[src/rtl/switch_mcu_alu_imm_seq_pkg.sv]
// Shared definitions for the sequenced OP-IMM ALU: funct3 codes, FSM states and
// small helpers used by the top and the iterative shifter.
package switch_mcu_alu_imm_seq_pkg;

    typedef enum logic [2:0] {
        F3_ADDI  = 3'b000,
        F3_SLLI  = 3'b001,
        F3_SLTI  = 3'b010,
        F3_SLTIU = 3'b011,
        F3_XORI  = 3'b100,
        F3_SRXI  = 3'b101,
        F3_ORI   = 3'b110,
        F3_ANDI  = 3'b111
    } funct3_e;

    typedef enum logic [2:0] {
        ST_IDLE = 3'd0,
        ST_READ = 3'd1,
        ST_WAIT = 3'd2,
        ST_EXEC = 3'd3,
        ST_WB   = 3'd4
    } state_e;

    localparam int IMM_W     = 12;
    localparam int LAT_CNT_W = 3;
    // imm[10] distinguishes SRAI from SRLI and is not part of the shamt field
    localparam logic [IMM_W-1:0] SRA_BIT = 12'h400;

    function automatic int shamt_w(input int xlen);
        return $clog2(xlen);
    endfunction

    function automatic logic is_shift(input funct3_e f3);
        return (f3 == F3_SLLI) || (f3 == F3_SRXI);
    endfunction

endpackage

[src/rtl/switch_mcu_alu_imm_seq_if.sv]
// Decoder / register-file facing bundle of the sequenced OP-IMM ALU.
// slave is the ALU side; master is the decoder + register-file side.
interface switch_mcu_alu_imm_seq_if #(
    parameter int XLEN   = 32,
    parameter int REG_AW = 5
);
    import switch_mcu_alu_imm_seq_pkg::*;

    logic                in_start;
    logic [2:0]          in_funct3;
    logic [IMM_W-1:0]    in_imm_type_i;
    logic [REG_AW-1:0]   in_rs1;
    logic [REG_AW-1:0]   in_rd;
    logic [XLEN-1:0]     in_rdata_1;
    logic [REG_AW-1:0]   out_raddr_1;
    logic                out_ren_1;
    logic [REG_AW-1:0]   out_waddr;
    logic                out_wen;
    logic [XLEN-1:0]     out_wdata;
    logic                out_busy;
    logic                out_done;
    logic                out_illegal;

    modport slave (
        input  in_start, in_funct3, in_imm_type_i, in_rs1, in_rd, in_rdata_1,
        output out_raddr_1, out_ren_1, out_waddr, out_wen, out_wdata,
        output out_busy, out_done, out_illegal
    );

    modport master (
        output in_start, in_funct3, in_imm_type_i, in_rs1, in_rd, in_rdata_1,
        input  out_raddr_1, out_ren_1, out_waddr, out_wen, out_wdata,
        input  out_busy, out_done, out_illegal
    );

endinterface

[src/rtl/switch_mcu_alu_imm_seq_shift_iter.sv]
// Iterative shifter: loaded with operand and shift amount, then moves at most
// SHIFT_STEP bits per step until the remaining amount is exhausted.
module switch_mcu_alu_imm_seq_shift_iter
    import switch_mcu_alu_imm_seq_pkg::*;
#(
    parameter int XLEN       = 32,
    parameter int SHIFT_STEP = 1
) (
    input  logic                        clk,
    input  logic                        srst,
    input  logic                        i_load,
    input  logic [XLEN-1:0]             i_value,
    input  logic [shamt_w(XLEN)-1:0]    i_shamt,
    input  logic                        i_left,
    input  logic                        i_arith,
    input  logic                        i_step,
    output logic [XLEN-1:0]             o_next_value,
    output logic                        o_last
);
    localparam int SHAMT_W = shamt_w(XLEN);
    localparam int AMT_W   = SHAMT_W + 1;
    localparam logic [AMT_W-1:0] STEP_AMT = AMT_W'(SHIFT_STEP);

    logic [XLEN-1:0]    r_value;
    logic [SHAMT_W-1:0] r_remaining;
    logic               r_left;
    logic               r_arith;

    logic [AMT_W-1:0]   w_rem_ext;
    logic [AMT_W-1:0]   w_amt;

    assign w_rem_ext = {1'b0, r_remaining};
    assign w_amt     = (w_rem_ext > STEP_AMT) ? STEP_AMT : w_rem_ext;
    // the step in progress is the last one once it consumes everything left
    assign o_last    = (w_rem_ext <= STEP_AMT);

    always_comb begin
        o_next_value = r_value;
        if (r_left) begin
            o_next_value = r_value << w_amt;
        end else if (r_arith) begin
            o_next_value = $unsigned($signed(r_value) >>> w_amt);
        end else begin
            o_next_value = r_value >> w_amt;
        end
    end

    always_ff @(posedge clk) begin
        if (srst) begin
            r_value     <= '0;
            r_remaining <= '0;
            r_left      <= 1'b0;
            r_arith     <= 1'b0;
        end else if (i_load) begin
            r_value     <= i_value;
            r_remaining <= i_shamt;
            r_left      <= i_left;
            r_arith     <= i_arith;
        end else if (i_step) begin
            r_value     <= o_next_value;
            r_remaining <= r_remaining - w_amt[SHAMT_W-1:0];
        end
    end

endmodule

[src/rtl/switch_mcu_alu_imm_seq.sv]
// Sequenced OP-IMM ALU: reads rs1 through a latency-configurable port, executes
// one I-type op (shifts iteratively) and writes the result back to rd.
module switch_mcu_alu_imm_seq
    import switch_mcu_alu_imm_seq_pkg::*;
#(
    parameter int XLEN       = 32,
    parameter int REG_AW     = 5,
    parameter int RD_LAT     = 1,
    parameter int SHIFT_STEP = 1
) (
    input  logic                     in_clk,
    input  logic                     in_rst,
    switch_mcu_alu_imm_seq_if.slave  bus
);
    localparam int SHAMT_W = shamt_w(XLEN);
    localparam logic [IMM_W-1:0] HI_MASK = IMM_W'(12'hFFF << SHAMT_W);

    state_e              r_state;
    state_e              w_state_next;

    funct3_e             r_funct3;
    logic [IMM_W-1:0]    r_imm;
    logic [REG_AW-1:0]   r_rs1;
    logic [REG_AW-1:0]   r_rd;
    logic [XLEN-1:0]     r_operand;
    logic [LAT_CNT_W-1:0] r_lat_cnt;

    logic                r_ren;
    logic [REG_AW-1:0]   r_raddr;
    logic                r_wen;
    logic [REG_AW-1:0]   r_waddr;
    logic [XLEN-1:0]     r_wdata;
    logic                r_busy;
    logic                r_done;
    logic                r_illegal;

    logic                w_ren_next;
    logic [REG_AW-1:0]   w_raddr_next;
    logic                w_wen_next;
    logic [REG_AW-1:0]   w_waddr_next;
    logic [XLEN-1:0]     w_wdata_next;
    logic                w_busy_next;
    logic                w_done_next;
    logic                w_illegal_next;

    logic [XLEN-1:0]     w_imm_sext;
    logic [IMM_W-1:0]    w_imm_hi;
    logic                w_shift_op;
    logic                w_illegal;
    logic                w_lat_last;
    logic                w_shift_load;
    logic                w_shift_step;
    logic                w_shift_last;
    logic [XLEN-1:0]     w_shift_value;
    logic [XLEN-1:0]     w_result;

    assign w_imm_sext = {{(XLEN-IMM_W){r_imm[IMM_W-1]}}, r_imm};
    assign w_imm_hi   = r_imm & HI_MASK;
    assign w_shift_op = is_shift(r_funct3);
    assign w_illegal  = ((r_funct3 == F3_SLLI) && (w_imm_hi != '0)) ||
                        ((r_funct3 == F3_SRXI) && ((w_imm_hi & ~SRA_BIT) != '0));
    assign w_lat_last = (r_lat_cnt == LAT_CNT_W'(RD_LAT - 1));

    // shifter is loaded straight from the read port on the operand-capture edge
    assign w_shift_load = (r_state == ST_WAIT) && w_lat_last;
    assign w_shift_step = (r_state == ST_EXEC) && w_shift_op;

    switch_mcu_alu_imm_seq_shift_iter #(
        .XLEN       (XLEN),
        .SHIFT_STEP (SHIFT_STEP)
    ) u_shift (
        .clk          (in_clk),
        .srst         (in_rst),
        .i_load       (w_shift_load),
        .i_value      (bus.in_rdata_1),
        .i_shamt      (r_imm[SHAMT_W-1:0]),
        .i_left       (r_funct3 == F3_SLLI),
        .i_arith      (r_imm[10]),
        .i_step       (w_shift_step),
        .o_next_value (w_shift_value),
        .o_last       (w_shift_last)
    );

    always_comb begin
        w_result = '0;
        case (r_funct3)
            F3_ADDI:  w_result = r_operand + w_imm_sext;
            F3_SLTI:  w_result = {{(XLEN-1){1'b0}}, ($signed(r_operand) < $signed(w_imm_sext))};
            F3_SLTIU: w_result = {{(XLEN-1){1'b0}}, (r_operand < w_imm_sext)};
            F3_XORI:  w_result = r_operand ^ w_imm_sext;
            F3_ORI:   w_result = r_operand | w_imm_sext;
            F3_ANDI:  w_result = r_operand & w_imm_sext;
            F3_SLLI,
            F3_SRXI:  w_result = w_shift_value;
            default:  w_result = '0;
        endcase
    end

    always_comb begin
        w_state_next = r_state;
        case (r_state)
            ST_IDLE: if (bus.in_start) w_state_next = ST_READ;
            ST_READ: w_state_next = ST_WAIT;
            ST_WAIT: if (w_lat_last) w_state_next = w_illegal ? ST_WB : ST_EXEC;
            ST_EXEC: if (!w_shift_op || w_shift_last) w_state_next = ST_WB;
            ST_WB:   w_state_next = ST_IDLE;
            default: w_state_next = ST_IDLE;
        endcase

        // outputs are registered, so they are derived from the state being entered
        w_busy_next    = (w_state_next != ST_IDLE);
        w_ren_next     = (w_state_next == ST_READ);
        w_raddr_next   = w_ren_next ? bus.in_rs1 : '0;
        w_done_next    = (w_state_next == ST_WB);
        w_illegal_next = w_done_next && w_illegal;
        w_wen_next     = w_done_next && !w_illegal && (r_rd != '0);
        w_waddr_next   = w_wen_next ? r_rd : '0;
        w_wdata_next   = w_wen_next ? w_result : '0;
    end

    always_ff @(posedge in_clk) begin
        if (in_rst) begin
            r_state <= ST_IDLE;
        end else begin
            r_state <= w_state_next;
        end
    end

    always_ff @(posedge in_clk) begin
        if (in_rst) begin
            r_funct3  <= F3_ADDI;
            r_imm     <= '0;
            r_rs1     <= '0;
            r_rd      <= '0;
            r_operand <= '0;
            r_lat_cnt <= '0;
        end else begin
            if ((r_state == ST_IDLE) && bus.in_start) begin
                r_funct3 <= funct3_e'(bus.in_funct3);
                r_imm    <= bus.in_imm_type_i;
                r_rs1    <= bus.in_rs1;
                r_rd     <= bus.in_rd;
            end
            if (r_state == ST_READ) begin
                r_lat_cnt <= '0;
            end else if (r_state == ST_WAIT) begin
                r_lat_cnt <= r_lat_cnt + 1'b1;
            end
            if (w_shift_load) begin
                r_operand <= bus.in_rdata_1;
            end
        end
    end

    always_ff @(posedge in_clk) begin
        if (in_rst) begin
            r_ren     <= 1'b0;
            r_raddr   <= '0;
            r_wen     <= 1'b0;
            r_waddr   <= '0;
            r_wdata   <= '0;
            r_busy    <= 1'b0;
            r_done    <= 1'b0;
            r_illegal <= 1'b0;
        end else begin
            r_ren     <= w_ren_next;
            r_raddr   <= w_raddr_next;
            r_wen     <= w_wen_next;
            r_waddr   <= w_waddr_next;
            r_wdata   <= w_wdata_next;
            r_busy    <= w_busy_next;
            r_done    <= w_done_next;
            r_illegal <= w_illegal_next;
        end
    end

    assign bus.out_ren_1   = r_ren;
    assign bus.out_raddr_1 = r_raddr;
    assign bus.out_wen     = r_wen;
    assign bus.out_waddr   = r_waddr;
    assign bus.out_wdata   = r_wdata;
    assign bus.out_busy    = r_busy;
    assign bus.out_done    = r_done;
    assign bus.out_illegal = r_illegal;

endmodule
[src/flat_wrapper.sv]
// flat-port wrapper written by rule: the top's interface ports become plain ports
module switch_mcu_alu_imm_seq_flat import switch_mcu_alu_imm_seq_pkg::*;
#(
    parameter int XLEN       = 32,
    parameter int REG_AW     = 5,
    parameter int RD_LAT     = 1,
    parameter int SHIFT_STEP = 1
)
  (in_clk, in_rst, bus_in_start, bus_in_funct3, bus_in_imm_type_i, bus_in_rs1, bus_in_rd, bus_in_rdata_1, bus_out_raddr_1, bus_out_ren_1, bus_out_waddr, bus_out_wen, bus_out_wdata, bus_out_busy, bus_out_done, bus_out_illegal);
  switch_mcu_alu_imm_seq_if #(.XLEN(XLEN), .REG_AW(REG_AW)) bus_i ();
  input  logic in_clk;
  input  logic in_rst;
  input wire logic [$bits(bus_i.in_start)-1:0] bus_in_start;
  input wire logic [$bits(bus_i.in_funct3)-1:0] bus_in_funct3;
  input wire logic [$bits(bus_i.in_imm_type_i)-1:0] bus_in_imm_type_i;
  input wire logic [$bits(bus_i.in_rs1)-1:0] bus_in_rs1;
  input wire logic [$bits(bus_i.in_rd)-1:0] bus_in_rd;
  input wire logic [$bits(bus_i.in_rdata_1)-1:0] bus_in_rdata_1;
  output wire logic [$bits(bus_i.out_raddr_1)-1:0] bus_out_raddr_1;
  output wire logic [$bits(bus_i.out_ren_1)-1:0] bus_out_ren_1;
  output wire logic [$bits(bus_i.out_waddr)-1:0] bus_out_waddr;
  output wire logic [$bits(bus_i.out_wen)-1:0] bus_out_wen;
  output wire logic [$bits(bus_i.out_wdata)-1:0] bus_out_wdata;
  output wire logic [$bits(bus_i.out_busy)-1:0] bus_out_busy;
  output wire logic [$bits(bus_i.out_done)-1:0] bus_out_done;
  output wire logic [$bits(bus_i.out_illegal)-1:0] bus_out_illegal;
  assign bus_i.in_start = bus_in_start;
  assign bus_i.in_funct3 = bus_in_funct3;
  assign bus_i.in_imm_type_i = bus_in_imm_type_i;
  assign bus_i.in_rs1 = bus_in_rs1;
  assign bus_i.in_rd = bus_in_rd;
  assign bus_i.in_rdata_1 = bus_in_rdata_1;
  assign bus_out_raddr_1 = bus_i.out_raddr_1;
  assign bus_out_ren_1 = bus_i.out_ren_1;
  assign bus_out_waddr = bus_i.out_waddr;
  assign bus_out_wen = bus_i.out_wen;
  assign bus_out_wdata = bus_i.out_wdata;
  assign bus_out_busy = bus_i.out_busy;
  assign bus_out_done = bus_i.out_done;
  assign bus_out_illegal = bus_i.out_illegal;
  switch_mcu_alu_imm_seq #(.XLEN(XLEN), .REG_AW(REG_AW), .RD_LAT(RD_LAT), .SHIFT_STEP(SHIFT_STEP)) u_core (.in_clk(in_clk), .in_rst(in_rst), .bus(bus_i));
endmodule
[config.mk]
export PLATFORM = ihp-sg13g2
export DESIGN_NAME = switch_mcu_alu_imm_seq_flat
export DESIGN_NICKNAME = d
export VERILOG_FILES = /design/src/rtl/switch_mcu_alu_imm_seq_pkg.sv /design/src/rtl/switch_mcu_alu_imm_seq_if.sv /design/src/rtl/switch_mcu_alu_imm_seq_shift_iter.sv /design/src/rtl/switch_mcu_alu_imm_seq.sv /design/src/flat_wrapper.sv
export SDC_FILE = /design/constraint.sdc
export NUM_CORES = 1
export LEC_CHECK = 0
export BUFFER_PORTS_ARGS = -buffer_cell sg13g2_buf_4
export CAP_MARGIN = 20
export CORE_ASPECT_RATIO = 1.1
export CORE_MARGIN = 17
export CORE_UTILIZATION = 55
export DETAILED_ROUTE_END_ITERATION = 7
export PLACE_DENSITY = 0.76
export SYNTH_ARGS = -nofsm -noshare
export SYNTH_HDL_FRONTEND = slang
export SYNTH_SLANG_ARGS = --single-unit
[constraint.sdc]
create_clock -name in_clk -period 2.1 [get_ports in_clk]
set_input_delay 0.105 -clock in_clk [delete_from_list [all_inputs] [get_ports in_clk]]
set_output_delay 0.105 -clock in_clk [all_outputs]
set_load 0.02 [all_outputs]
==> impl_metrics.xml, run 1 <==
<?xml version="1.0" encoding="UTF-8"?>
<metrics>
  <group name="run_status">
    <metric name="status" unit="">finished with violations</metric>
    <metric name="violations_in_the_final_reports" unit="">fanout limit</metric>
  </group>
  <group name="clock_tree">
    <metric name="cts_tree" unit="">done</metric>
    <metric name="cts.reportedPaths.clkPinSlew" unit="ns">0.03</metric>
    <metric name="ctsResizeCount" unit="">0</metric>
    <metric name="cts_sinks" unit="">143</metric>
    <metric name="cts-htree-levels" unit="">5</metric>
    <metric name="cts-root-to-sink-buffers" unit="">3</metric>
    <metric name="ctsRootBufferMaster" unit="">sg13g2_buf_8</metric>
    <metric name="insertion_delay" unit="ns">0.39</metric>
    <metric name="cts_made_buffers" unit="">49</metric>
  </group>
  <group name="synthesis">
    <metric name="syn-mean-instance-area" unit="µm²">13.7</metric>
    <metric name="synth_compound_gate_area_share" unit="">0.195</metric>
    <metric name="synth_comb_area_leader" unit="">simple AND/OR/NAND/NOR gates</metric>
    <metric name="synth_warnings" unit="">1</metric>
    <metric name="synth.ff_latch_count" unit="">143</metric>
    <metric name="synth.cells.most_frequent" unit="">244 x sg13g2_nand2_1, 163 x sg13g2_a21oi_1, 143 x sg13g2_dfrbpq_1</metric>
    <metric name="ys_top_cells_by_area" unit="">sg13g2_dfrbpq_1 40%, sg13g2_nand2_1 10%, sg13g2_a21oi_1 8.4%, sg13g2_o21ai_1 6.2%, sg13g2_buf_1 4.1%</metric>
    <metric name="synth_area" unit="µm²">17700</metric>
    <metric name="post-synth-top-area-fraction" unit="">0.396</metric>
    <metric name="yosys.area_share.xor_xnor" unit="">0.0255</metric>
    <metric name="synth-simple-area-share" unit="">0.274</metric>
    <metric name="post_synth_mux_area_share" unit="">0.0349</metric>
    <metric name="synth.yosys.seq_area_share" unit="">0.396</metric>
    <metric name="synthDistinctLibCells" unit="">39</metric>
    <metric name="synth_flop_cell" unit="">sg13g2_dfrbpq_1</metric>
    <metric name="synth_top_area_cell" unit="">sg13g2_dfrbpq_1</metric>
    <metric name="post-synth-top-count-cell" unit="">sg13g2_nand2_1</metric>
    <metric name="postSynthCellCount" unit="">1293</metric>
  </group>
  <group name="drt">
    <metric name="drtIter0Drc" unit="">653</metric>
    <metric name="final_antenna_net_count" unit="">0</metric>
    <metric name="drtPass1Iterations" unit="">5</metric>
    <metric name="routed_wire_length_per_instance" unit="µm">24.5</metric>
    <metric name="via_count" unit="">10200</metric>
    <metric name="routed_wirelength" unit="mm">41.3</metric>
    <metric name="drc" unit="">0</metric>
    <metric name="route.detailed.vias_per_inst" unit="">6.07</metric>
  </group>
  <group name="global_route">
    <metric name="first_pass_grt_wire_length" unit="mm">65.6</metric>
    <metric name="antenna_found_initial" unit="">0</metric>
    <metric name="grt_pass1_vias" unit="">9998</metric>
    <metric name="grt_start_max_net_pins" unit="">17</metric>
    <metric name="grt_util_all_layers" unit="">0.123</metric>
    <metric name="grt-ovfl-total" unit="">0</metric>
  </group>
  <group name="placement">
    <metric name="gp_congestion" unit="">0.506</metric>
    <metric name="post-dp-hpwl" unit="mm">31.5</metric>
    <metric name="io_buffer_count" unit="">106</metric>
  </group>
  <group name="sta">
    <metric name="timing.max_slew.rel_slack" unit="">0.790</metric>
    <metric name="report.final.slew_viol_count" unit="">0</metric>
    <metric name="finalClockSkew" unit="ns">0.0400</metric>
    <metric name="post-route-period-util" unit="">0.867</metric>
    <metric name="setup_total_negative_slack" unit="ns">0</metric>
    <metric name="grt_setup_unrepaired" unit="">no</metric>
    <metric name="fanout_violations" unit="">1</metric>
    <metric name="max_freq" unit="MHz">549</metric>
    <metric name="finalHoldWorstSlack" unit="ns">0.235</metric>
    <metric name="final_hold_viols" unit="">0</metric>
    <metric name="transition_at_the_pin_with_the_smallest_max_transition_slack" unit="ns">0.526</metric>
    <metric name="timing.final.setup_violations" unit="">0</metric>
    <metric name="finalWorstPathRequiredPeriod" unit="ns">1.82</metric>
  </group>
  <group name="setup_path">
    <metric name="arrival" unit="ns">2.07</metric>
    <metric name="crit_path_max_fanout" unit="">6</metric>
    <metric name="worst-setup-path-type" unit="">reg -&gt; reg</metric>
    <metric name="cp_data_required_time" unit="ns">2.35</metric>
    <metric name="critPathLaunchType" unit="">flip-flop</metric>
    <metric name="end_kind" unit="">flip-flop</metric>
  </group>
  <group name="floorplanning">
    <metric name="core.rowCount" unit="">49</metric>
    <metric name="ios" unit="">107</metric>
    <metric name="width_of_the_die" unit="µm">205</metric>
    <metric name="tap-cell-count" unit="">0</metric>
    <metric name="core_region_area" unit="µm²">31600</metric>
    <metric name="die_height" unit="µm">222</metric>
    <metric name="die_area" unit="µm²">45500</metric>
    <metric name="start_util" unit="">0.560</metric>
  </group>
  <group name="job">
    <metric name="max_cap_viol_count" unit="">0</metric>
  </group>
  <group name="layout">
    <metric name="drive_gt1_frac" unit="">0.111</metric>
    <metric name="syn2layout_area_growth" unit="%">29.4</metric>
    <metric name="antenna_cells" unit="">0</metric>
    <metric name="finish.net_count" unit="">1730</metric>
    <metric name="filler_cell_count" unit="">1536</metric>
  </group>
  <group name="power_and_ir_drop">
    <metric name="power.static_leakage" unit="µW">0.693</metric>
    <metric name="vdd.ir_drop.worst" unit="V">0.00702</metric>
    <metric name="powerDensity" unit="nW/µm²">371</metric>
  </group>
  <group name="hold_path">
    <metric name="min-delay-path-class" unit="">in -&gt; reg</metric>
  </group>
</metrics>
## what timing repair did
item | in CTS | in global routing
hold buffers | 58 | 1
setup buffers | 0 | 0
endpoints found under the hold margin | 90 | 3
## kinds of logic (layout without fill, tap and decap cells)
| logic type | Yosys count | count (layout) |
|---|---|---|
| buffers and inverters | 160 | 408 |
| flip-flops | 143 | 143 |
| multiplexers | 34 | 34 |
| XOR/XNOR | 31 | 31 |
| other | 1 | 143 |
| AND/OR/NAND/NOR | 567 | 567 |
| AO/OA/AOI/OAI | 357 | 357 |
## through the flow
| stage | cell area (µm²) | setup WS, ns | utilization | std cells | total power [µW] |
|---|---|---|---|---|---|
| final | 22900 | 0.280 | 0.725 | 1683 | 8490 |
| after CTS | 22900 | 0.317 | 0.724 | 1682 | 8490 |
| after detailed placement | 20300 | 0.323 | 0.644 | 1560 | 5120 |
| after global routing | 22900 | 0.118 | 0.725 | 1683 | 8820 |
| after floorplan | 18700 | 0.595 | - | 1435 | 4770 |
| after global placement | 20300 | 0.390 | 0.644 | 1560 | 5090 |
## registers in the layout (all words and copies together) (netlist names), 2 cells and up
register,flops
u_core.u_shift.r_value,32
u_core.r_funct3,3
u_core.bus.out_waddr,5
u_core.bus.out_raddr_1,5
u_core.r_operand,32
u_core.r_imm,12
u_core.r_rd,5
u_core.r_lat_cnt,3
u_core.u_shift.r_remaining,5
u_core.r_state,2
u_core.bus.out_wdata,32
## critical path, stage by stage, from the launching register on
cell             delay (ns)
sg13g2_dfrbpq_1        0.22
sg13g2_buf_1           0.12
sg13g2_buf_1           0.12
sg13g2_nand3_1         0.05
sg13g2_nand3_1         0.10
sg13g2_nor3_1          0.35
sg13g2_buf_1           0.23
sg13g2_nand2_2         0.15
sg13g2_mux2_1          0.17
sg13g2_xnor2_1         0.10
sg13g2_o21ai_1         0.10
## where the power goes
part / switching (µW) / internal (µW)
logic: 717 / 501
clock network: 1020 / 2280
registers: 98.9 / 3870
total: 1840 / 6650
## layer usage
| layer | part of all wire | wire, µm | up-vias | global-route usage |
|---|---|---|---|---|
| Metal5 | 0 | 0 | - | 0 |
| Metal2 | 0.54 | 22200 | 4638 | 0.329 |
| Metal4 | 0.058 | 2410 | 0 | 0.00277 |
| Metal3 | 0.40 | 16600 | 413 | 0.177 |
| Metal1 | - | - | 5161 | - |
## worst paths after layout
kind / startpoint / to / slack [ns] / cells past startpoint
worst min-delay path: in_rst / u_core.r_rd[2] / 0.24 / 3
worst max register to register: u_core.r_operand[9] / u_core.bus.out_wdata[24] / 0.28 / 10
worst max-delay path: u_core.r_operand[9] / u_core.bus.out_wdata[24] / 0.28 / 10
worst min register to register: u_core.r_rd[1] / u_core.bus.out_waddr[1] / 0.29 / 1
## placed cells by master, fill, tap and decap left out, drive strengths merged
cell and instances:
or2 6, nor2b 55, or3 15, xor2 10, nand2 246, xnor2 21
and2 21, buf 312, nor3 34, or4 3, a21oi 169, dfrbpq 143
nand2b 33, and4 3, tiehi 143, nor2 61, a221oi 11, nand3 45
nand4 12, mux2 34, a22oi 46, nand3b 10, and3 4, inv 37
a21o 10, nor4 19, dlygate4sd3 59, o21ai 121
## final cells by class
| class | count | area [µm²] | share of cell area |
|---|---|---|---|
| tie | 143 | 1040 | 0.0454 |
| inverter | 22 | 122 | 0.00531 |
| timing repair buffer | 322 | 3760 | 0.165 |
| multi-input combinational | 989 | 9360 | 0.409 |
| sequential | 143 | 7010 | 0.306 |
| clock inverter | 15 | 81.6 | 0.00357 |
| clock buffer | 49 | 1500 | 0.0658 |
No activity file was read; power rests on OpenSTA's default activity.
==> run 2: changes to the inputs <==
- GPL_TIMING_DRIVEN: unset -> 0
==> run 2 against run 1 <==
Against the previous run:
- the run still ends with fanout limit unresolved
- first-iteration DRC count is 51% higher
- routed wire length rose by 21%
- register-to-register slack worse by 0.23 ns
- combinational power is 16% higher
- via count increased by 10%
- total power rose by 2.1%
- non-clock buffer count up 105
- sequential power down 1%
- largest power group unchanged
==> impl_metrics.xml, run 2 (same netlist as run 1, synthesis figures left out) <==
<?xml version="1.0" encoding="UTF-8"?>
<metrics>
  <group name="clock_tree">
    <metric name="insertion_delay" unit="ns">0.39</metric>
    <metric name="cts-htree-levels" unit="">5</metric>
    <metric name="cts-root-to-sink-buffers" unit="">3</metric>
    <metric name="cts_made_buffers" unit="">49</metric>
    <metric name="cts.reportedPaths.clkPinSlew" unit="ns">0.03</metric>
    <metric name="cts_tree" unit="">done</metric>
    <metric name="cts_sinks" unit="">143</metric>
    <metric name="ctsRootBufferMaster" unit="">sg13g2_buf_8</metric>
  </group>
  <group name="power_and_ir_drop">
    <metric name="internal-power" unit="µW">6710</metric>
    <metric name="post-layout-total-power" unit="µW">8670</metric>
    <metric name="power.share.combinational" unit="">0.164</metric>
    <metric name="netSwitchingPower" unit="µW">1960</metric>
    <metric name="power_frac_seq" unit="">0.453</metric>
    <metric name="power.static_leakage" unit="µW">0.640</metric>
    <metric name="clockPowerShare" unit="">0.383</metric>
    <metric name="swShare" unit="">0.226</metric>
    <metric name="powerDensity" unit="nW/µm²">365</metric>
    <metric name="vdd.ir_drop.worst" unit="V">0.0208</metric>
  </group>
  <group name="sta">
    <metric name="report.final.slew_viol_count" unit="">0</metric>
    <metric name="finalClockSkew" unit="ns">0.0172</metric>
    <metric name="timing.max_slew.rel_slack" unit="">0.828</metric>
    <metric name="fin_ws" unit="ns">0.0502</metric>
    <metric name="final_hold_viols" unit="">0</metric>
    <metric name="post-route-period-util" unit="">0.976</metric>
    <metric name="max_freq" unit="MHz">488</metric>
    <metric name="fanout_violations" unit="">1</metric>
    <metric name="grt_setup_unrepaired" unit="">no</metric>
    <metric name="finalWorstPathRequiredPeriod" unit="ns">2.05</metric>
    <metric name="timing.final.setup_violations" unit="">0</metric>
    <metric name="transition_at_the_pin_with_the_smallest_max_transition_slack" unit="ns">0.430</metric>
  </group>
  <group name="setup_path">
    <metric name="arrival" unit="ns">2.27</metric>
    <metric name="critical-path-max-stage-delay" unit="ns">0.30</metric>
    <metric name="worst-setup-path-type" unit="">reg -&gt; reg</metric>
    <metric name="critPathLaunchType" unit="">flip-flop</metric>
    <metric name="critPathBufInv" unit="">5</metric>
    <metric name="worst_path_dominant_cell_family" unit="">compound AO/OA/AOI/OAI gates</metric>
    <metric name="timing.critical_path.mode_cell" unit="">sg13g2_buf_2</metric>
    <metric name="cp_cell_sequence" unit="">buf_16 -&gt; buf_2 -&gt; a22oi_1 -&gt; buf_2 -&gt; nand2_2 -&gt; o21ai_1 -&gt; buf_2 -&gt; buf_1 -&gt; nand2_1 -&gt; a221oi_1 -&gt; a22oi_1 -&gt; xor2_1 -&gt; o21ai_1</metric>
    <metric name="regToRegSetupSlack" unit="ns">0.05</metric>
    <metric name="end_kind" unit="">flip-flop</metric>
    <metric name="crit_path_max_fanout" unit="">8</metric>
    <metric name="crit-reg2reg-capture" unit="">u_core.bus.out_wdata[31]</metric>
    <metric name="worst_r2r_startpoint" unit="">u_core.r_imm[3]</metric>
    <metric name="cp_slowest_cell" unit="">sg13g2_a221oi_1</metric>
    <metric name="cp_num_cells" unit="">13</metric>
    <metric name="cp_data_required_time" unit="ns">2.32</metric>
    <metric name="r2r.worst_path.cells" unit="">13</metric>
  </group>
  <group name="drt">
    <metric name="routed_wirelength" unit="mm">49.9</metric>
    <metric name="wl_metal4" unit="mm">5.24</metric>
    <metric name="final_antenna_net_count" unit="">0</metric>
    <metric name="route.detailed.vias_per_inst" unit="">6.31</metric>
    <metric name="metal3WireLength" unit="mm">20.7</metric>
    <metric name="drc" unit="">0</metric>
    <metric name="drtPass1Iterations" unit="">5</metric>
    <metric name="via_count" unit="">11300</metric>
    <metric name="drtIter0Drc" unit="">988</metric>
    <metric name="routed_wire_length_per_instance" unit="µm">27.9</metric>
    <metric name="routedLengthmetal2" unit="mm">23.8</metric>
  </group>
  <group name="floorplanning">
    <metric name="die_area" unit="µm²">45500</metric>
    <metric name="start_util" unit="">0.560</metric>
    <metric name="ios" unit="">107</metric>
    <metric name="core.rowCount" unit="">49</metric>
    <metric name="die_height" unit="µm">222</metric>
    <metric name="width_of_the_die" unit="µm">205</metric>
    <metric name="core_region_area" unit="µm²">31600</metric>
    <metric name="tap-cell-count" unit="">0</metric>
  </group>
  <group name="global_route">
    <metric name="grt_start_max_net_pins" unit="">17</metric>
    <metric name="first_pass_grt_wire_length" unit="mm">75.3</metric>
    <metric name="grt-ovfl-total" unit="">0</metric>
    <metric name="grt_pass1_vias" unit="">10600</metric>
    <metric name="antenna_found_initial" unit="">0</metric>
    <metric name="grt_util_all_layers" unit="">0.147</metric>
  </group>
  <group name="hold_path">
    <metric name="whs_endpoint" unit="">u_core.r_funct3[2]</metric>
    <metric name="min-delay-path-class" unit="">in -&gt; reg</metric>
    <metric name="timing.hold.worst_path_depth" unit="">5</metric>
    <metric name="worst_hold_startpoint" unit="">bus_in_start</metric>
  </group>
  <group name="placement">
    <metric name="placedCellCount" unit="">1652</metric>
    <metric name="io_buffer_count" unit="">106</metric>
    <metric name="post-dp-hpwl" unit="mm">38.6</metric>
    <metric name="gp_congestion" unit="">0.511</metric>
    <metric name="placement.setup.worst_slack" unit="ns">-0.311</metric>
  </group>
  <group name="layout">
    <metric name="multi_input_area" unit="µm²">9380</metric>
    <metric name="syn2layout_area_growth" unit="%">34.4</metric>
    <metric name="layoutNonFillerInstCount" unit="">1788</metric>
    <metric name="filler_cell_count" unit="">1490</metric>
    <metric name="finish.net_count" unit="">1835</metric>
    <metric name="seq_area" unit="µm²">7010</metric>
    <metric name="most-common-layout-cells" unit="">244 x sg13g2_nand2_1, 201 x sg13g2_buf_1, 163 x sg13g2_a21oi_1, 143 x sg13g2_dfrbpq_1, 143 x sg13g2_tiehi</metric>
    <metric name="drive_gt1_frac" unit="">0.133</metric>
    <metric name="antenna_cells" unit="">0</metric>
    <metric name="most_common_cell_after_layout_fill_and_taps_aside" unit="">sg13g2_nand2_1</metric>
  </group>
  <group name="run_status">
    <metric name="violations_in_the_final_reports" unit="">fanout limit</metric>
    <metric name="status" unit="">finished with violations</metric>
  </group>
  <group name="job">
    <metric name="max_cap_viol_count" unit="">0</metric>
  </group>
</metrics>
[run 2: worst max path at each step]
| stage | startpoint | end |
|---|---|---|
| finish | u_core.r_imm[3] | u_core.bus.out_wdata[31] |
| global placement | u_core.r_imm[7] | u_core.bus.out_wdata[5] |
| global route | u_core.r_imm[6] | u_core.bus.out_wdata[27] |
| floorplan | u_core.r_imm[3] | u_core.bus.out_wdata[21] |
| detailed placement | u_core.r_imm[6] | u_core.bus.out_wdata[6] |
| CTS | u_core.r_imm[6] | u_core.bus.out_wdata[27] |
[run 2: per-layer routing]
| metal | up-vias | GRT usage | share of wire |
|---|---|---|---|
| Metal5 | - | 0 | 0.0031 |
| Metal4 | 26 | 0.0107 | 0.10 |
| Metal3 | 737 | 0.217 | 0.42 |
| Metal2 | 5138 | 0.379 | 0.48 |
| Metal1 | 5375 | - | - |
[run 2: metrics by stage]
stage | hold slack (ns) | instance area [µm²] | TNS (ns) | util
floorplan | 0.192 | 18700 | 0 | -
global placement | 0.255 | 20300 | 0 | 0.642
detailed placement | 0.256 | 21100 | -6.15 | 0.667
CTS | 0.0453 | 23700 | 0 | 0.750
global route | 0.0646 | 23800 | 0 | 0.753
finish | 0.0549 | 23800 | 0 | 0.753
[run 2: what timing repair did]
action,4_1_cts,5_1_grt
hold buffers,57,0
pin swaps,4,6
hold endpoints to repair,89,0
resized for setup,10,18
setup endpoints to repair,27,53
cloned,0,0
setup buffers,8,8
[run 2: layout make-up]
class                   instances  area share
plain buffers                 137      0.0497
multi-input cells             989       0.395
tie cells                     143      0.0437
inverters                      22     0.00511
repair buffers                290       0.145
clock inverters                15     0.00343
flip-flops and latches        143       0.295
clock buffers                  49      0.0633
[run 2: power by group through the flow]
stage | combinational (µW) | sequential (µW) | clock (µW)
finish | 1420 | 3930 | 3320
global route | 1540 | 3940 | 3480
CTS | 1380 | 3920 | 3330
detailed placement | 1290 | 3950 | 0
global placement | 1170 | 3950 | 0
floorplan | 829 | 3940 | 0
[run 2: tightest hold or removal path: cells and delay by family]
kind	cells	cell delay [ns]
simple gates	2	0.13
compound gates	1	0.07
buf+inv	2	0.09
==> run 3: changes to the inputs <==
- CORE_MARGIN: 17 -> unset
==> run 3 against run 2 <==
Against the previous run:
- the run still ends with fanout limit unresolved
- total power about the same
- critical endpoint is now u_core.bus.out_wdata[26]
- first-iteration DRC count decreased by 1.5%
- sequential cell count unchanged
- clock skew decreased by 0.0042 ns
- non-clock buffer count increased by 6
- maximum frequency decreased by 0.55%
- core utilization increased by 0.36 points
- global-route usage decreased by 0.16 points
- die area increased by 0.94%
==> impl_metrics.xml, run 3 (same netlist as run 1, synthesis figures left out) <==
<?xml version="1.0" encoding="UTF-8"?>
<metrics>
  <group name="run_status">
    <metric name="status" unit="">finished with violations</metric>
    <metric name="violations_in_the_final_reports" unit="">fanout limit</metric>
  </group>
  <group name="drt">
    <metric name="drc" unit="">0</metric>
    <metric name="final_antenna_net_count" unit="">0</metric>
    <metric name="metal3WireLength" unit="mm">20.5</metric>
    <metric name="via_count" unit="">11200</metric>
    <metric name="route.detailed.vias_per_inst" unit="">6.27</metric>
    <metric name="wl_metal4" unit="mm">5.49</metric>
    <metric name="drtIter0Drc" unit="">973</metric>
    <metric name="routed_wirelength" unit="mm">50.0</metric>
    <metric name="drtPass1Iterations" unit="">5</metric>
    <metric name="routed_wire_length_per_instance" unit="µm">27.9</metric>
    <metric name="routedLengthmetal2" unit="mm">23.8</metric>
  </group>
  <group name="floorplanning">
    <metric name="width_of_the_die" unit="µm">206</metric>
    <metric name="die_height" unit="µm">223</metric>
    <metric name="core_region_area" unit="µm²">31600</metric>
    <metric name="tap-cell-count" unit="">0</metric>
    <metric name="die_area" unit="µm²">45900</metric>
    <metric name="core.rowCount" unit="">49</metric>
    <metric name="ios" unit="">107</metric>
    <metric name="start_util" unit="">0.560</metric>
  </group>
  <group name="sta">
    <metric name="timing.final.setup_violations" unit="">0</metric>
    <metric name="timing.max_slew.rel_slack" unit="">0.821</metric>
    <metric name="finalWorstPathRequiredPeriod" unit="ns">2.06</metric>
    <metric name="max_freq" unit="MHz">485</metric>
    <metric name="fanout_violations" unit="">1</metric>
    <metric name="final_hold_viols" unit="">0</metric>
    <metric name="post-route-period-util" unit="">0.982</metric>
    <metric name="finalClockSkew" unit="ns">0.0130</metric>
    <metric name="transition_at_the_pin_with_the_smallest_max_transition_slack" unit="ns">0.448</metric>
    <metric name="report.final.slew_viol_count" unit="">0</metric>
    <metric name="finalHoldWorstSlack" unit="ns">0.0736</metric>
  </group>
  <group name="setup_path">
    <metric name="cp_slowest_cell" unit="">sg13g2_dfrbpq_1</metric>
    <metric name="end_kind" unit="">flip-flop</metric>
    <metric name="worst_path_dominant_cell_family" unit="">compound AO/OA/AOI/OAI gates</metric>
    <metric name="critical-path-max-stage-delay" unit="ns">0.21</metric>
    <metric name="worst-setup-path-type" unit="">reg -&gt; reg</metric>
    <metric name="cp_cell_sequence" unit="">buf_16 -&gt; buf_4 -&gt; a22oi_1 -&gt; buf_1 -&gt; a221oi_1 -&gt; o21ai_1 -&gt; buf_2 -&gt; a21o_2 -&gt; buf_8 -&gt; buf_2 -&gt; a21oi_2 -&gt; and4_1 -&gt; or3_1 -&gt; nand3_1</metric>
    <metric name="critPathBufInv" unit="">6</metric>
    <metric name="regToRegSetupSlack" unit="ns">0.04</metric>
    <metric name="worst_r2r_startpoint" unit="">u_core.r_imm[3]</metric>
    <metric name="r2r.worst_path.cells" unit="">14</metric>
    <metric name="critPathLaunchType" unit="">flip-flop</metric>
    <metric name="crit-reg2reg-capture" unit="">u_core.bus.out_wdata[26]</metric>
    <metric name="timing.critical_path.from" unit="">u_core.r_imm[3]</metric>
    <metric name="crit_path_max_fanout" unit="">8</metric>
    <metric name="timing.critical_path.mode_cell" unit="">sg13g2_buf_2</metric>
    <metric name="cp_data_required_time" unit="ns">2.31</metric>
    <metric name="arrival" unit="ns">2.27</metric>
  </group>
  <group name="clock_tree">
    <metric name="cts-root-to-sink-buffers" unit="">3</metric>
    <metric name="insertion_delay" unit="ns">0.38</metric>
    <metric name="cts-htree-levels" unit="">5</metric>
    <metric name="cts_sinks" unit="">143</metric>
    <metric name="cts.reportedPaths.clkPinSlew" unit="ns">0.03</metric>
    <metric name="cts_made_buffers" unit="">49</metric>
    <metric name="ctsRootBufferMaster" unit="">sg13g2_buf_8</metric>
    <metric name="cts_tree" unit="">done</metric>
  </group>
  <group name="layout">
    <metric name="final_util" unit="">0.757</metric>
    <metric name="most-common-layout-cells" unit="">243 x sg13g2_nand2_1, 211 x sg13g2_buf_1, 163 x sg13g2_a21oi_1, 143 x sg13g2_dfrbpq_1, 143 x sg13g2_tiehi</metric>
    <metric name="antenna_cells" unit="">0</metric>
    <metric name="most_common_cell_after_layout_fill_and_taps_aside" unit="">sg13g2_nand2_1</metric>
    <metric name="syn2layout_area_growth" unit="%">35.1</metric>
    <metric name="layoutNonFillerInstCount" unit="">1794</metric>
    <metric name="finish.net_count" unit="">1841</metric>
    <metric name="filler_cell_count" unit="">1467</metric>
    <metric name="drive_gt1_frac" unit="">0.132</metric>
  </group>
  <group name="global_route">
    <metric name="antenna_found_initial" unit="">0</metric>
    <metric name="grt-ovfl-total" unit="">0</metric>
    <metric name="grt_util_all_layers" unit="">0.145</metric>
    <metric name="first_pass_grt_wire_length" unit="mm">74.8</metric>
    <metric name="grt_start_max_net_pins" unit="">17</metric>
    <metric name="grt_pass1_vias" unit="">10600</metric>
  </group>
  <group name="power_and_ir_drop">
    <metric name="power.static_leakage" unit="µW">0.639</metric>
    <metric name="post-layout-total-power" unit="µW">8670</metric>
    <metric name="powerDensity" unit="nW/µm²">363</metric>
    <metric name="vdd.ir_drop.worst" unit="V">0.00716</metric>
  </group>
  <group name="placement">
    <metric name="io_buffer_count" unit="">106</metric>
    <metric name="post-dp-hpwl" unit="mm">38.8</metric>
    <metric name="placedCellCount" unit="">1652</metric>
    <metric name="gp_congestion" unit="">0.504</metric>
  </group>
  <group name="job">
    <metric name="max_cap_viol_count" unit="">0</metric>
  </group>
  <group name="hold_path">
    <metric name="timing.hold.worst_path_depth" unit="">5</metric>
    <metric name="whs_endpoint" unit="">u_core.r_funct3[2]</metric>
    <metric name="worst_hold_startpoint" unit="">bus_in_start</metric>
    <metric name="min-delay-path-class" unit="">in -&gt; reg</metric>
  </group>
</metrics>
## run 3: layout make-up
type                            count  area [µm²]  share of cell area
Clock inverter                     15        81.6             0.00342
Tie cell                          143        1040              0.0435
Inverter                           22         122             0.00509
Multi-Input combinational cell    989        9410               0.394
Sequential cell                   143        7010               0.293
Clock buffer                       49        1500              0.0630
Buffer                            137        1190              0.0498
Timing Repair Buffer              296        3540               0.148
## run 3: worst reg2reg max path, delay by kind of cell, from the launching register on
| family | cells | stage delay, ns |
|---|---|---|
| DFF | 1 | 0.21 |
| buffers and inverters | 6 | 0.60 |
| AOI/OAI and AO/OA | 5 | 0.67 |
| and+or+nand+nor | 3 | 0.42 |
## run 3: metrics by stage
step	cell area (µm²)	TNS (ns)	setup slack, ns
CTS	23700	0	0.00560
detailed placement	21100	-7.43	-0.350
global route	23900	-0.00189	-0.00189
finish	23900	0	0.0387
global placement	20300	0	0.129
floorplan	18700	0	0.595
## run 3: worst max-delay path by stage
stage	endpoint	slack, ns	cells after the start
6_report	u_core.bus.out_wdata[26]	0.04	14
5_1_grt	u_core.bus.out_wdata[26]	-0.002	15
4_1_cts	u_core.bus.out_wdata[3]	0.006	13
3_5_place_dp	u_core.bus.out_wdata[6]	-0.35	12
3_3_place_gp	u_core.bus.out_wdata[5]	0.13	9
2_1_floorplan	u_core.bus.out_wdata[21]	0.60	11
## run 3: where the power goes
group	switching (µW)	internal, µW
Clock	1030	2280
Sequential	59.8	3870
Combinational	867	565
## run 3: routing by layer
layer	GRT usage	up-vias	share of wire
Metal4	0.0170	32	0.11
Metal2	0.365	5098	0.48
Metal5	0.000538	-	0.0041
Metal3	0.215	725	0.41
Metal1	-	5391	-
## run 3: what timing repair did
| item | 4_1_cts | 5_1_grt |
|---|---|---|
| gates resized for setup | 9 | 28 |
| endpoints found under the hold margin | 89 | 0 |
| pin swaps | 3 | 12 |
| hold buffers | 57 | 0 |
| setup endpoints to repair | 30 | 53 |
| setup buffers | 9 | 13 |
